==> src/rtl/cpu_fsm.sv <==
// Control unit for the 16-bit CR16-style teaching CPU: sequences FETCH/EXECUTE/MEM
// and decodes each instruction word into ALU function, operand select and datapath enables.
module cpu_fsm (
   input  logic        Clk,
   input  logic        Reset,
   input  logic [15:0] Instr,
   input  logic [4:0]  ALUFlags,
   output logic        Imm_s,
   output logic        RegEn,
   output logic        RAMEn,
   output logic        PCEn,
   output logic        Signed,
   output logic [3:0]  ALUOpCode,
   output logic [3:0]  RdestRegLoc,
   output logic [3:0]  RsrcRegLoc,
   output logic [7:0]  Imm
);

   localparam int unsigned FIELD_W = 4;
   localparam int unsigned FLAG_W  = 5;
   localparam int unsigned IMM_W   = 8;

   localparam logic [FIELD_W-1:0] OP_REG   = 4'b0000;
   localparam logic [FIELD_W-1:0] OP_MEM   = 4'b0100;
   localparam logic [FIELD_W-1:0] OP_SHIFT = 4'b1000;
   localparam logic [FIELD_W-1:0] OP_LUI   = 4'b1111;

   localparam logic [FIELD_W-1:0] F_ADD  = 4'b0101;
   localparam logic [FIELD_W-1:0] F_ADDU = 4'b0110;
   localparam logic [FIELD_W-1:0] F_ADDC = 4'b0111;
   localparam logic [FIELD_W-1:0] F_SUB  = 4'b1001;
   localparam logic [FIELD_W-1:0] F_CMP  = 4'b1011;
   localparam logic [FIELD_W-1:0] F_LSH  = 4'b0100;
   localparam logic [FIELD_W-1:0] F_STOR = 4'b1100;
   localparam logic [FIELD_W-1:0] F_MEMP = 4'b1110;

   localparam logic [FIELD_W-1:0] EXT_LOAD = 4'b0000;
   localparam logic [FIELD_W-1:0] EXT_STOR = 4'b0100;
   localparam logic [FIELD_W-1:0] EXT_LSH  = 4'b0100;

   typedef enum logic [1:0] {
      S_FETCH   = 2'd0,
      S_EXECUTE = 2'd1,
      S_MEM     = 2'd2
   } state_e;

   state_e             state_q, state_d;
   logic [FLAG_W-1:0]  psr_q;

   logic [FIELD_W-1:0] op, ext;
   logic               dec_imm_s, dec_regen, dec_ramen, dec_signed, dec_load, dec_flags;
   logic [FIELD_W-1:0] dec_alu;
   logic               psr_unused;

   // ALU functions shared by register and immediate forms
   function automatic logic alu_valid(input logic [FIELD_W-1:0] f);
      case (f)
         4'b0001, 4'b0010, 4'b0011, F_ADD, F_ADDU, F_ADDC,
         F_SUB, F_CMP, 4'b1101: alu_valid = 1'b1;
         default:              alu_valid = 1'b0;
      endcase
   endfunction

   function automatic logic alu_signed(input logic [FIELD_W-1:0] f);
      alu_signed = (f == F_ADD) || (f == F_ADDC) || (f == F_SUB) || (f == F_CMP);
   endfunction

   function automatic logic alu_flags(input logic [FIELD_W-1:0] f);
      alu_flags = alu_signed(f) || (f == F_ADDU);
   endfunction

   assign op          = Instr[15:12];
   assign ext         = Instr[7:4];
   assign RdestRegLoc = Instr[11:8];
   assign RsrcRegLoc  = Instr[3:0];
   assign Imm         = ((op == OP_SHIFT) && (ext[3:1] == 3'b000))
                        ? IMM_W'({3'b000, Instr[4:0]}) : Instr[7:0];

   // EXECUTE-cycle decode; undefined encodings and branches fall through as NOP
   always_comb begin
      dec_imm_s  = 1'b0;
      dec_regen  = 1'b0;
      dec_ramen  = 1'b0;
      dec_signed = 1'b0;
      dec_load   = 1'b0;
      dec_flags  = 1'b0;
      dec_alu    = '0;
      case (op)
         OP_REG: begin
            if (alu_valid(ext)) begin
               dec_alu    = ext;
               dec_regen  = (ext != F_CMP);
               dec_signed = alu_signed(ext);
               dec_flags  = alu_flags(ext);
            end
         end
         OP_MEM: begin
            if (ext == EXT_STOR) begin
               dec_ramen = 1'b1;
               dec_alu   = F_STOR;
            end else if (ext == EXT_LOAD) begin
               dec_load = 1'b1;
               dec_alu  = F_MEMP;
            end
         end
         OP_SHIFT: begin
            if (ext == EXT_LSH) begin
               dec_alu   = F_LSH;
               dec_regen = 1'b1;
            end else if (ext[3:1] == 3'b000) begin
               dec_alu   = F_LSH;
               dec_imm_s = 1'b1;
               dec_regen = 1'b1;
            end
         end
         default: begin
            if (alu_valid(op) || (op == OP_LUI)) begin
               dec_alu    = op;
               dec_imm_s  = 1'b1;
               dec_regen  = (op != F_CMP);
               dec_signed = alu_signed(op);
               dec_flags  = alu_flags(op);
            end
         end
      endcase
   end

   always_ff @(posedge Clk) begin
      if (Reset) state_q <= S_FETCH;
      else       state_q <= state_d;
   end

   // Next state and datapath enables; reset blanks everything in the same cycle
   always_comb begin
      state_d   = state_q;
      Imm_s     = 1'b0;
      RegEn     = 1'b0;
      RAMEn     = 1'b0;
      PCEn      = 1'b0;
      Signed    = 1'b0;
      ALUOpCode = '0;
      case (state_q)
         S_FETCH: state_d = S_EXECUTE;
         S_EXECUTE: begin
            Imm_s     = dec_imm_s;
            RegEn     = dec_regen;
            RAMEn     = dec_ramen;
            Signed    = dec_signed;
            ALUOpCode = dec_alu;
            PCEn      = ~dec_load;
            state_d   = dec_load ? S_MEM : S_FETCH;
         end
         S_MEM: begin
            RegEn     = 1'b1;
            ALUOpCode = F_MEMP;
            PCEn      = 1'b1;
            state_d   = S_FETCH;
         end
         default: state_d = S_FETCH;
      endcase
      if (Reset) begin
         Imm_s     = 1'b0;
         RegEn     = 1'b0;
         RAMEn     = 1'b0;
         PCEn      = 1'b0;
         Signed    = 1'b0;
         ALUOpCode = '0;
      end
   end

   // PSR is held for future conditional branches; nothing consumes it yet
   always_ff @(posedge Clk) begin
      if (Reset)                                 psr_q <= '0;
      else if ((state_q == S_EXECUTE) && dec_flags) psr_q <= ALUFlags;
   end

   assign psr_unused = ^psr_q;

endmodule

==> config.mk <==
export PLATFORM = ihp-sg13g2
export DESIGN_NAME = cpu_fsm
export DESIGN_NICKNAME = d
export VERILOG_FILES = /design/src/rtl/cpu_fsm.sv
export SDC_FILE = /design/constraint.sdc
export NUM_CORES = 1
export LEC_CHECK = 0
export BUFFER_PORTS_ARGS = -buffer_cell sg13g2_buf_4
export CAP_MARGIN = 20
export CORE_AREA = 18 18 81 84
export CTS_CLUSTER_SIZE = 5
export DETAILED_ROUTE_END_ITERATION = 6
export DIE_AREA = 0 0 99 102
export PLACE_DENSITY = 0.53
export SLEW_MARGIN = 5
export SYNTH_ARGS = -nofsm -noshare
export SYNTH_HDL_FRONTEND = slang
export SYNTH_SLANG_ARGS = --single-unit
==> constraint.sdc <==
create_clock -name Clk -period 2.27 [get_ports Clk]
set_input_delay 0.454 -clock Clk [delete_from_list [all_inputs] [get_ports Clk]]
set_output_delay 0.454 -clock Clk [all_outputs]
set_load 0.03 [all_outputs]
==> results.md, run 1 <==
* Status: finished, final reports clean
* Core Area at 4010 sq um
* CP dominant cell by count: buf_4
* First DRT Iteration DRCs at 37
* Synthesized flop and latch total at 2
* Pwr dens at 143.3 nW/um^2
* Max-fanout violation count at 0
* Ys flop type: dfrbpq_1
* Synth top area cells: buf_1 (15%), dfrbpq_1 (13%), a21oi_1 (9.6%)
* Clock transition at path regs at about 20 ps
* Final setup viols at 0
* Grt total ovfl at 0
* Worst Path Class, Setup: input port to output pin
* Most frequent cell after synthesis: buf_1
* Peak Freq at between 0.5 and 0.6 GHz
* Synthesis-to-layout area growth at 31.18%
* CTS Sinks at 2
* Fraction of the cycle the final worst path needs at 0.7840
* Max_cap viols at 0
* First-pass GRT wire length at ~3.0 mm
* Max FFs per register at 2
* Post-route Metal2 wirelength at roughly 1.1 mm
* Maximum clock insertion buffer count at 2
* Pre-Repair DR Iteration Count at 3
* Critical Path Max Stage Delay at about 230 ps
* Antenna Nets Post-Route at 0
* CTS H-tree lvls at 1
* Final Max Tran Viols at 0
* Share of layout cells above drive strength 1 at 0.3140
* Final #Nets at 111
* Total placed cells including tap cells at between 80 and 90
* Via density at 5.465
* CTS Hold Bufs at 0
* Synth cell types at 24
* Slowest-stage cell, CP: nand3_1
* Sw power at approximately 43 uW
* Post-Syn Area at between 700 and 800 sq um
* Startpoint Class: input port
* Crit path required time at 1820 ps
* Die area at roughly 10,000 sq um
* Part of the power in the clock network at 0.270
* Sw Ratio at 0.2991
* Avg Inst Size Synth at slightly above 10 sq um
* Sequential power share at 0.348
* Mux cell area share after synthesis at 0.02398
* Root Buffer: buf_2
* CTS tree: done
* Well-Tap Cells at 0
* Row cnt at 17
* Synth top area share at 0.1535
* Top cells by count, synth: buf_1 (16), a21oi_1 (8), inv_1 (6)
* Avg WL per Cell at ~22 microns
* Non-Filler Instances at 86
* Detailed-route DRC error count at 0
* Max VDD drop at about 0.21 mV
* Worst setup EP type: output pin
* Hold slack at around 270 ps
* WL Metal3 at 856 microns
* Comb power frac at 0.382
* Yosys Warn Count at 1
* Final Hold Viols at 0
* Ant diodes at 0
* Worst skew pair latency at approximately 130 ps
* Post-CTS sizing at 0
* Post-CTS Setup Inserts at 0
* Worst slew margin at 0.9228
* Final wirelength at ~1.9 mm
* TNS Setup at 0 ps
* IO Count at 48
* Total GRT Usage at 0.02680
* Top Registers: state_q (2)
* HPWL Detailed at ~1.6 mm
* Simple-gate portion of the synthesized area at 0.3310
* Fraction of the yosys area taken by sequential cells at 0.1295
* Hold Crit Class: flop to flop
* Main combinational cell family by area after synthesis: simple AND/OR/NAND/NOR gates
* Dominant cell type by area after synthesis: buf_1
* Gpl congestion at 0.4579
* Die Span Y at a little over 100 microns
* Biggest register: state_q
* Xor and xnor area share after synthesis at 0.03837
* Critical path, cell by cell: buf_4 > nor4_2 > nand3_1 > nor2_2 > a21oi_1 > o21ai_1 > buf_4
* Total CTS buffers at 3
* Largest net degree at the start of global routing at 9
* RSZ-0062 raised after global routing: no
* Wire length on Metal4 at 0 microns
* Worst EP arrival at 1330 ps
* Vias in the first global route at a little under 500
* Horiz. Die Dim at 99 microns
* Antenna violations before repair at 0
* Synth Instances at between 70 and 80
* P_int at 99.50 uW
* Worst Clk Skew at around 0.7 ps
* Leakage at approximately 190 nW
* Starting density of the core at 0.1887
* Crit path max fanout at 7
* Compound-Gate Fraction of Synth Area at 0.2397
* Port bufs at 22
* Fin crit period at about 1800 ps
* Actual slew at the worst max-slew pin at between 150 and 200 ps
* DR vias at 470
critical path, delay by kind of cell:
kind                   cells  cell delay [ps]
AOI/OAI and AO/OA          2              150
buffers and inverters      2              210
and+or+nand+nor            3              520
metal layers:
metal / up-vias / global-route usage / part of all wire
Metal4: 0 / 0 / 0
Metal3: 0 / 0.03976 / 0.44
Metal1: 261 / - / -
Metal5: - / 0 / 0
Metal2: 209 / 0.07052 / 0.55
power groups by stage:
stage | clock [mW] | sequential (mW) | combinational, mW
final | 0.0384 | 0.0495 | 0.0544
after detailed placement | 0 | 0.0498 | 0.0546
after floorplan | 0 | 0.0496 | 0.0433
after global placement | 0 | 0.0497 | 0.0547
after CTS | 0.0390 | 0.0495 | 0.0548
after global routing | 0.0404 | 0.0496 | 0.0594
through the flow:
| stage | instance area [sq um] | util | power (mW) | setup WS (ps) |
|---|---|---|---|---|
| after floorplan | 763.9 | - | 0.09292 | 609.1 |
| final | 992.5 | 0.2475 | 0.1422 | 490.4 |
| after global placement | 965.3 | 0.2407 | 0.1045 | 503.6 |
| after global routing | 992.5 | 0.2475 | 0.1494 | 400.5 |
| after detailed placement | 965.3 | 0.2407 | 0.1044 | 487.7 |
| after CTS | 992.5 | 0.2475 | 0.1433 | 480.1 |
final timing paths:
path                   to  slack [ps]  startpoint  cells past startpoint
max reg2reg    state_q[1]        1630  state_q[1]                      3
max          ALUOpCode[1]         490    Instr[5]                      7
min reg2reg    state_q[0]         270  state_q[0]                      1
min            state_q[0]         270  state_q[0]                      1
layout by cell type (no fill, tap or decap), types with 3 or more instances in the layout:
master / n
buf_2: 3
nor3_1: 3
nand3_1: 5
nor2_1: 5
a21oi_1: 8
o21ai_1: 5
nand2_1: 5
inv_1: 6
buf_1: 3
buf_4: 22
cells by family (layout without fill, tap and decap cells):
| logic type | Yosys count | in the layout |
|---|---|---|
| and+or+nand+nor | 27 | 27 |
| buffers and inverters | 23 | 34 |
| AOI/OAI and AO/OA | 18 | 18 |
| xor gates and xnor gates | 2 | 2 |
| DFF | 2 | 2 |
| other | 1 | 2 |
| muxes | 1 | 1 |
layout make-up:
class / count / area [sq um]
inverters: 6 / 32.66
multi-input cells: 48 / 479.0
clock buffers: 3 / 27.22
fillers: 293 / 3017
repair buffers: 25 / 341.1
flip-flops and latches: 2 / 97.98
tie cells: 2 / 14.52
(Power assumes the default switching activity.)
==> inputs of run 2 (changes only) <==
- PLACE_DENSITY: 0.53 -> 0.54
- clock period: 2.27 -> 1.6 ns (I/O delays scaled with it)
==> results.md, run 2 (synthesis results as in run 1) <==
* Via density at 5.547 (+1.5%)
* Final Hold Viols at 0 (unchanged)
* Die area at 10,100 sq um (unchanged)
* Wire length on Metal4 at 7 microns (+7 microns)
* Core Area at 4010 sq um (unchanged)
* Port bufs at 22 (unchanged)
* Final wirelength at 1.930 mm (+0.31%)
* Crit path required time at 1280 ps (-540 ps)
* Detailed-route DRC error count at 0 (unchanged)
* Reg2Reg Launch Point: state_q[1]
* WL Metal3 at 868 microns (+1.4%)
* TNS Setup at 0 ps (unchanged)
* CTS Hold Bufs at 0 (unchanged)
* Hold Path End: state_q[0]
* Sw Ratio at 0.2927 (-0.006413)
* Worst Path Class, Setup: input port to output pin
* Worst slew margin at 0.9155 (-0.007298)
* Slowest-stage cell, CP: nand3_1
* Comb power frac at 0.387 (+0.005)
* Post-route Metal2 wirelength at 1.055 mm (-1.1%)
* Horiz. Die Dim at 99 microns (unchanged)
* Worst R2R End: state_q[1]
* Root Buffer: buf_2
* Status: finished, final reports clean
* Max FFs per register at 2 (unchanged)
* IO Count at 48 (unchanged)
* Fin crit period at 1516 ps
* Total CTS buffers at 3 (unchanged)
* First-pass GRT wire length at 3.103 mm (+3.6%)
* Most frequent cells in the layout: buf_4 (22), a21oi_1 (8), inv_1 (6)
* Leakage at 191.5 nW (-0.82%)
* Buffers & Inverters on Critical Path at 2 (unchanged)
* Gpl congestion at 0.4704 (+2.7%)
* Hold Crit Class: flop to flop
* Actual slew at the worst max-slew pin at 212.0 ps (+18.30 ps)
* HPWL Detailed at 1.670 mm (+3.5%)
* Worst skew pair latency at 130 ps (about the same)
* Crit path max fanout at 7 (unchanged)
* Biggest register: state_q
* Hold Path Origin: state_q[0]
* Worst Clk Skew at 0.3945 ps (-0.3251 ps)
* Final Max Tran Viols at 0 (unchanged)
* Vias in the first global route at 517 (+7.0%)
* Total GRT Usage at 0.02879 (+0.001982)
* DR vias at 477 (+1.5%)
* Avg WL per Cell at 22.44 microns (+0.31%)
* Max-fanout violation count at 0 (unchanged)
* Row cnt at 17 (unchanged)
* Antenna Nets Post-Route at 0 (unchanged)
* CTS Sinks at 2 (unchanged)
* Startpoint Class: input port
* Top Registers: state_q (2)
* Worst EP arrival at 1200 ps (-130 ps)
* Die Span Y at 102 microns (unchanged)
* Sequential power share at 0.351 (+0.003)
* Antenna violations before repair at 0 (unchanged)
* Critical path, cell by cell: buf_4 > nor4_2 > nand3_1 > nor2_2 > a21oi_1 > o21ai_1 > buf_4
* Share of layout cells above drive strength 1 at 0.3140 (unchanged)
* Sw power at 58.48 uW (+37%)
* Max VDD drop at 0.6184 mV (+190%)
* Peak Freq at around 0.66 GHz
* Pwr dens at 201.3 nW/um^2 (+40%)
* Worst setup EP type: output pin
* CP dominant cell by count: buf_4
* Final #Nets at 111 (unchanged)
* Most common cell after layout, fill and taps aside: buf_4
* CTS tree: done
* First DRT Iteration DRCs at 20 (-46%)
* Starting density of the core at 0.1887 (unchanged)
* Final setup viols at 0 (unchanged)
* Synthesis-to-layout area growth at 31.18% (unchanged)
* CTS H-tree lvls at 1 (unchanged)
* P_int at 141.1 uW (+42%)
* Part of the power in the clock network at 0.262 (-0.008)
* R2R Setup Slk at 880 ps (-750 ps)
* Grt total ovfl at 0 (unchanged)
* Ant diodes at 0 (unchanged)
* Clock transition at path regs at 20 ps (about the same)
* Fraction of the cycle the final worst path needs at 0.9473
* FF-to-FF path depth at 3 (unchanged)
* Largest net degree at the start of global routing at 9 (unchanged)
* Max_cap viols at 0 (unchanged)
* Critical Path Max Stage Delay at 220 ps (about the same)
* Maximum clock insertion buffer count at 2 (unchanged)
* Final Core Density at 0.2475 (unchanged)
* Hold slack at 260.8 ps (-6.631 ps)
* RSZ-0062 raised after global routing: no
* Crit path max-delay family: simple AND/OR/NAND/NOR gates
* Well-Tap Cells at 0 (unchanged)
* Pre-Repair DR Iteration Count at 4 (+1)
* WHS Path Cells at 1 (unchanged)
[run 2: cell counts in the layout (fill, tap and decap cells not counted)]
No cell type changed its count.
[run 2: worst max path at each step]
stage              start      endpoint  slack, ps  cells after the start
2_1_floorplan  Instr[12]  ALUOpCode[1]        210                      6
4_1_cts         Instr[7]  ALUOpCode[1]         80                      7
5_1_grt         Instr[7]  ALUOpCode[1]          4                      7
6_report        Instr[5]  ALUOpCode[1]         80                      7
3_3_place_gp    Instr[5]  ALUOpCode[1]         80                      7
3_5_place_dp    Instr[7]  ALUOpCode[1]        100                      7
[run 2: cell type report]
type | instances | area, sq um
timing repair buffer | 25 | 341.1
multi-input combinational | 48 | 479.0
sequential | 2 | 97.98
fill | 302 | 3017
tie | 2 | 14.52
inverter | 6 | 32.66
clock buffer | 3 | 27.22
[run 2: repair_timing]
item,CTS,global route
setup endpoints to repair,0,1
gates resized for setup,0,0
setup buffers,0,0
[run 2: per-stage QoR]
stage | setup WS, ps | total power [mW] | cells | instance area (sq um)
3_3_place_gp | 82.93 | 0.1481 | 83 | 965.3
5_1_grt | 3.558 | 0.2132 | 86 | 992.5
3_5_place_dp | 96.17 | 0.1486 | 83 | 965.3
6_report | 84.35 | 0.1998 | 86 | 992.5
4_1_cts | 75.90 | 0.2021 | 86 | 992.5
2_1_floorplan | 207.1 | 0.1318 | 75 | 763.9
[run 2: routing by layer]
metal	GRT usage	share of wire	vias to the layer above
Metal4	0.0004701	0.0036	0
Metal2	0.07381	0.55	214
Metal3	0.04385	0.45	2
Metal5	0	0	-
Metal1	-	-	261
[run 2: power by group through the flow]
| stage | clock, mW | combinational [mW] | sequential (mW) |
|---|---|---|---|
| 2_1_floorplan | 0 | 0.0614 | 0.0704 |
| 3_3_place_gp | 0 | 0.0776 | 0.0705 |
| 3_5_place_dp | 0 | 0.0781 | 0.0705 |
| 4_1_cts | 0.0535 | 0.0785 | 0.0701 |
| 5_1_grt | 0.0580 | 0.0849 | 0.0703 |
| 6_report | 0.0524 | 0.0773 | 0.0701 |
==> inputs of run 3 (changes only) <==
--- a/constraint.sdc
+++ b/constraint.sdc
@@ -3,2 +3,2 @@
 set_output_delay 0.32 -clock Clk [all_outputs]
-set_load 0.03 [all_outputs]
+set_load 0.01 [all_outputs]
==> results.md, run 3 (synthesis results as in run 1) <==
* Fin crit period at 1493 ps (-22.31 ps)
* Final Max Tran Viols at 0 (unchanged)
* Pwr dens at 190.3 nW/um^2 (-5.5%)
* Post-CTS Setup Inserts at 0 (unchanged)
* Vias in the first global route at 520 (+0.58%)
* Synthesis-to-layout area growth at 33.09%
* Worst EP arrival at 1170 ps (-30 ps)
* Die area at 10,100 sq um (unchanged)
* Most common cell after layout, fill and taps aside: buf_4
* Worst Path Class, Setup: input port to output pin
* DR vias at 491 (+2.9%)
* Share of layout cells above drive strength 1 at 0.3068 (-0.007135)
* CTS Hold Bufs at 0 (unchanged)
* CTS Sinks at 2 (unchanged)
* Fraction of the cycle the final worst path needs at 0.9333 (-0.01395)
* Gpl congestion at 0.4705 (about the same)
* Critical Path Max Stage Delay at 180 ps (-40 ps)
* Starting density of the core at 0.1887 (unchanged)
* Peak Freq at 0.6696 GHz (+1.5%)
* Max VDD drop at 0.4462 mV (-28%)
* Worst Clk Skew at 0.8043 ps (+0.4098 ps)
* Critical path, cell by cell: buf_4 > nor4_2 > nand3_1 > buf_1 > inv_1 > a221oi_1 > o21ai_1 > buf_4
* Antenna violations before repair at 0 (unchanged)
* Total GRT Usage at 0.02920 (+0.0004172)
* Cell area after layout at 1007 sq um (+1.5%)
* Antenna Nets Post-Route at 0 (unchanged)
* Max-fanout violation count at 0 (unchanged)
* Total CTS buffers at 3 (unchanged)
* CP dominant cell by count: buf_4
* RSZ-0062 raised after global routing: no
* First-pass GRT wire length at 3.160 mm (+1.8%)
* Clock transition at path regs at 20 ps (about the same)
* Worst skew pair latency at 130 ps (about the same)
* Well-Tap Cells at 0 (unchanged)
* Via density at 5.580 (+0.60%)
* Top Registers: state_q (2)
* Largest net degree at the start of global routing at 9 (unchanged)
* Worst setup EP type: output pin
* Horiz. Die Dim at 99 microns (unchanged)
* Startpoint Class: input port
* First DRT Iteration DRCs at 27 (+35%)
* Avg WL per Cell at 22.11 microns (-1.5%)
* Buffers & Inverters on Critical Path at 4 (+2)
* Ant diodes at 0 (unchanged)
* TNS Setup at 0 ps (unchanged)
* Final Core Density at 0.2511 (+0.003620)
* Setup ws final at 106.7 ps (+22.31 ps)
* Max FFs per register at 2 (unchanged)
* Crit path max-delay family: buffers and inverters
* Crit path required time at 1280 ps (about the same)
* Core Area at 4010 sq um (unchanged)
* Hold Crit Class: flop to flop
* Max_cap viols at 0 (unchanged)
* Die Span Y at 102 microns (unchanged)
* Maximum clock insertion buffer count at 2 (unchanged)
* HPWL Detailed at 1.636 mm (-2.0%)
* CTS H-tree lvls at 1 (unchanged)
* Port bufs at 22 (unchanged)
* Detailed-route DRC error count at 0 (unchanged)
* Status: finished, final reports clean
* Biggest register: state_q
* Most frequent cells in the layout: buf_4 (22), a21oi_1 (8), inv_1 (6)
* Final #Nets at 113 (+1.8%)
* Root Buffer: buf_2
* Final wirelength at 1.946 mm (+0.83%)
* Placed inst area at 965.3 sq um (unchanged)
* Post-CTS sizing at 0 (unchanged)
* DP Worst Slack at 104.4 ps (+8.186 ps)
* IO Count at 48 (unchanged)
* Crit path max fanout at 6 (-1)
* Slowest-stage cell, CP: nor4_2
* Leakage at 192.1 nW (+0.32%)
* Pre-Repair DR Iteration Count at 4 (unchanged)
* Worst slew margin at 0.9147 (about the same)
* CTS tree: done
* Row cnt at 17 (unchanged)
* Final Hold Viols at 0 (unchanged)
* Actual slew at the worst max-slew pin at 213.9 ps (+1.894 ps)
* Grt total ovfl at 0 (unchanged)
* Final setup viols at 0 (unchanged)
-- run 3: cell types whose count changed in the layout (fill, tap and decap cells not counted) --
cell,delta
buf_1,+2
-- run 3: cell type report --
| type | instances | area, sq um |
|---|---|---|
| Clock buffer | 3 | 27.22 |
| Fill cell | 292 | 3003 |
| Inverter | 6 | 32.66 |
| Multi-Input combinational cell | 48 | 479.0 |
| Sequential cell | 2 | 97.98 |
| Tie cell | 2 | 14.52 |
| Timing Repair Buffer | 27 | 355.6 |
-- run 3: final timing paths --
kind,start,endpoint,slack [ps],cells past startpoint
min,state_q[0],state_q[0],260,1
max,Instr[7],ALUOpCode[3],110,8
min reg2reg,state_q[0],state_q[0],260,1
max reg2reg,state_q[1],state_q[1],920,3
-- run 3: per-stage QoR --
step	hold slack [ps]	power (mW)	cells
finish	263.2	0.1917	88
global placement	255.7	0.1391	83
detailed placement	262.1	0.1392	83
CTS	268.2	0.1937	86
global route	279.7	0.2111	88
floorplan	240.6	0.1120	75
-- run 3: per-layer routing --
| metal | wire length (microns) | global-route usage | up-vias |
|---|---|---|---|
| Metal1 | - | - | 265 |
| Metal2 | 1038 | 0.07193 | 219 |
| Metal3 | 868 | 0.04682 | 7 |
| Metal4 | 40 | 0.0004701 | 0 |
| Metal5 | 0 | 0 | - |
-- run 3: power by group --
| part | switching [mW] | internal, mW | total [mW] |
|---|---|---|---|
| logic | 0.0332 | 0.0353 | 0.0685 |
| clock network | 0.0165 | 0.0363 | 0.0530 |
| registers | 0.000742 | 0.0694 | 0.0701 |
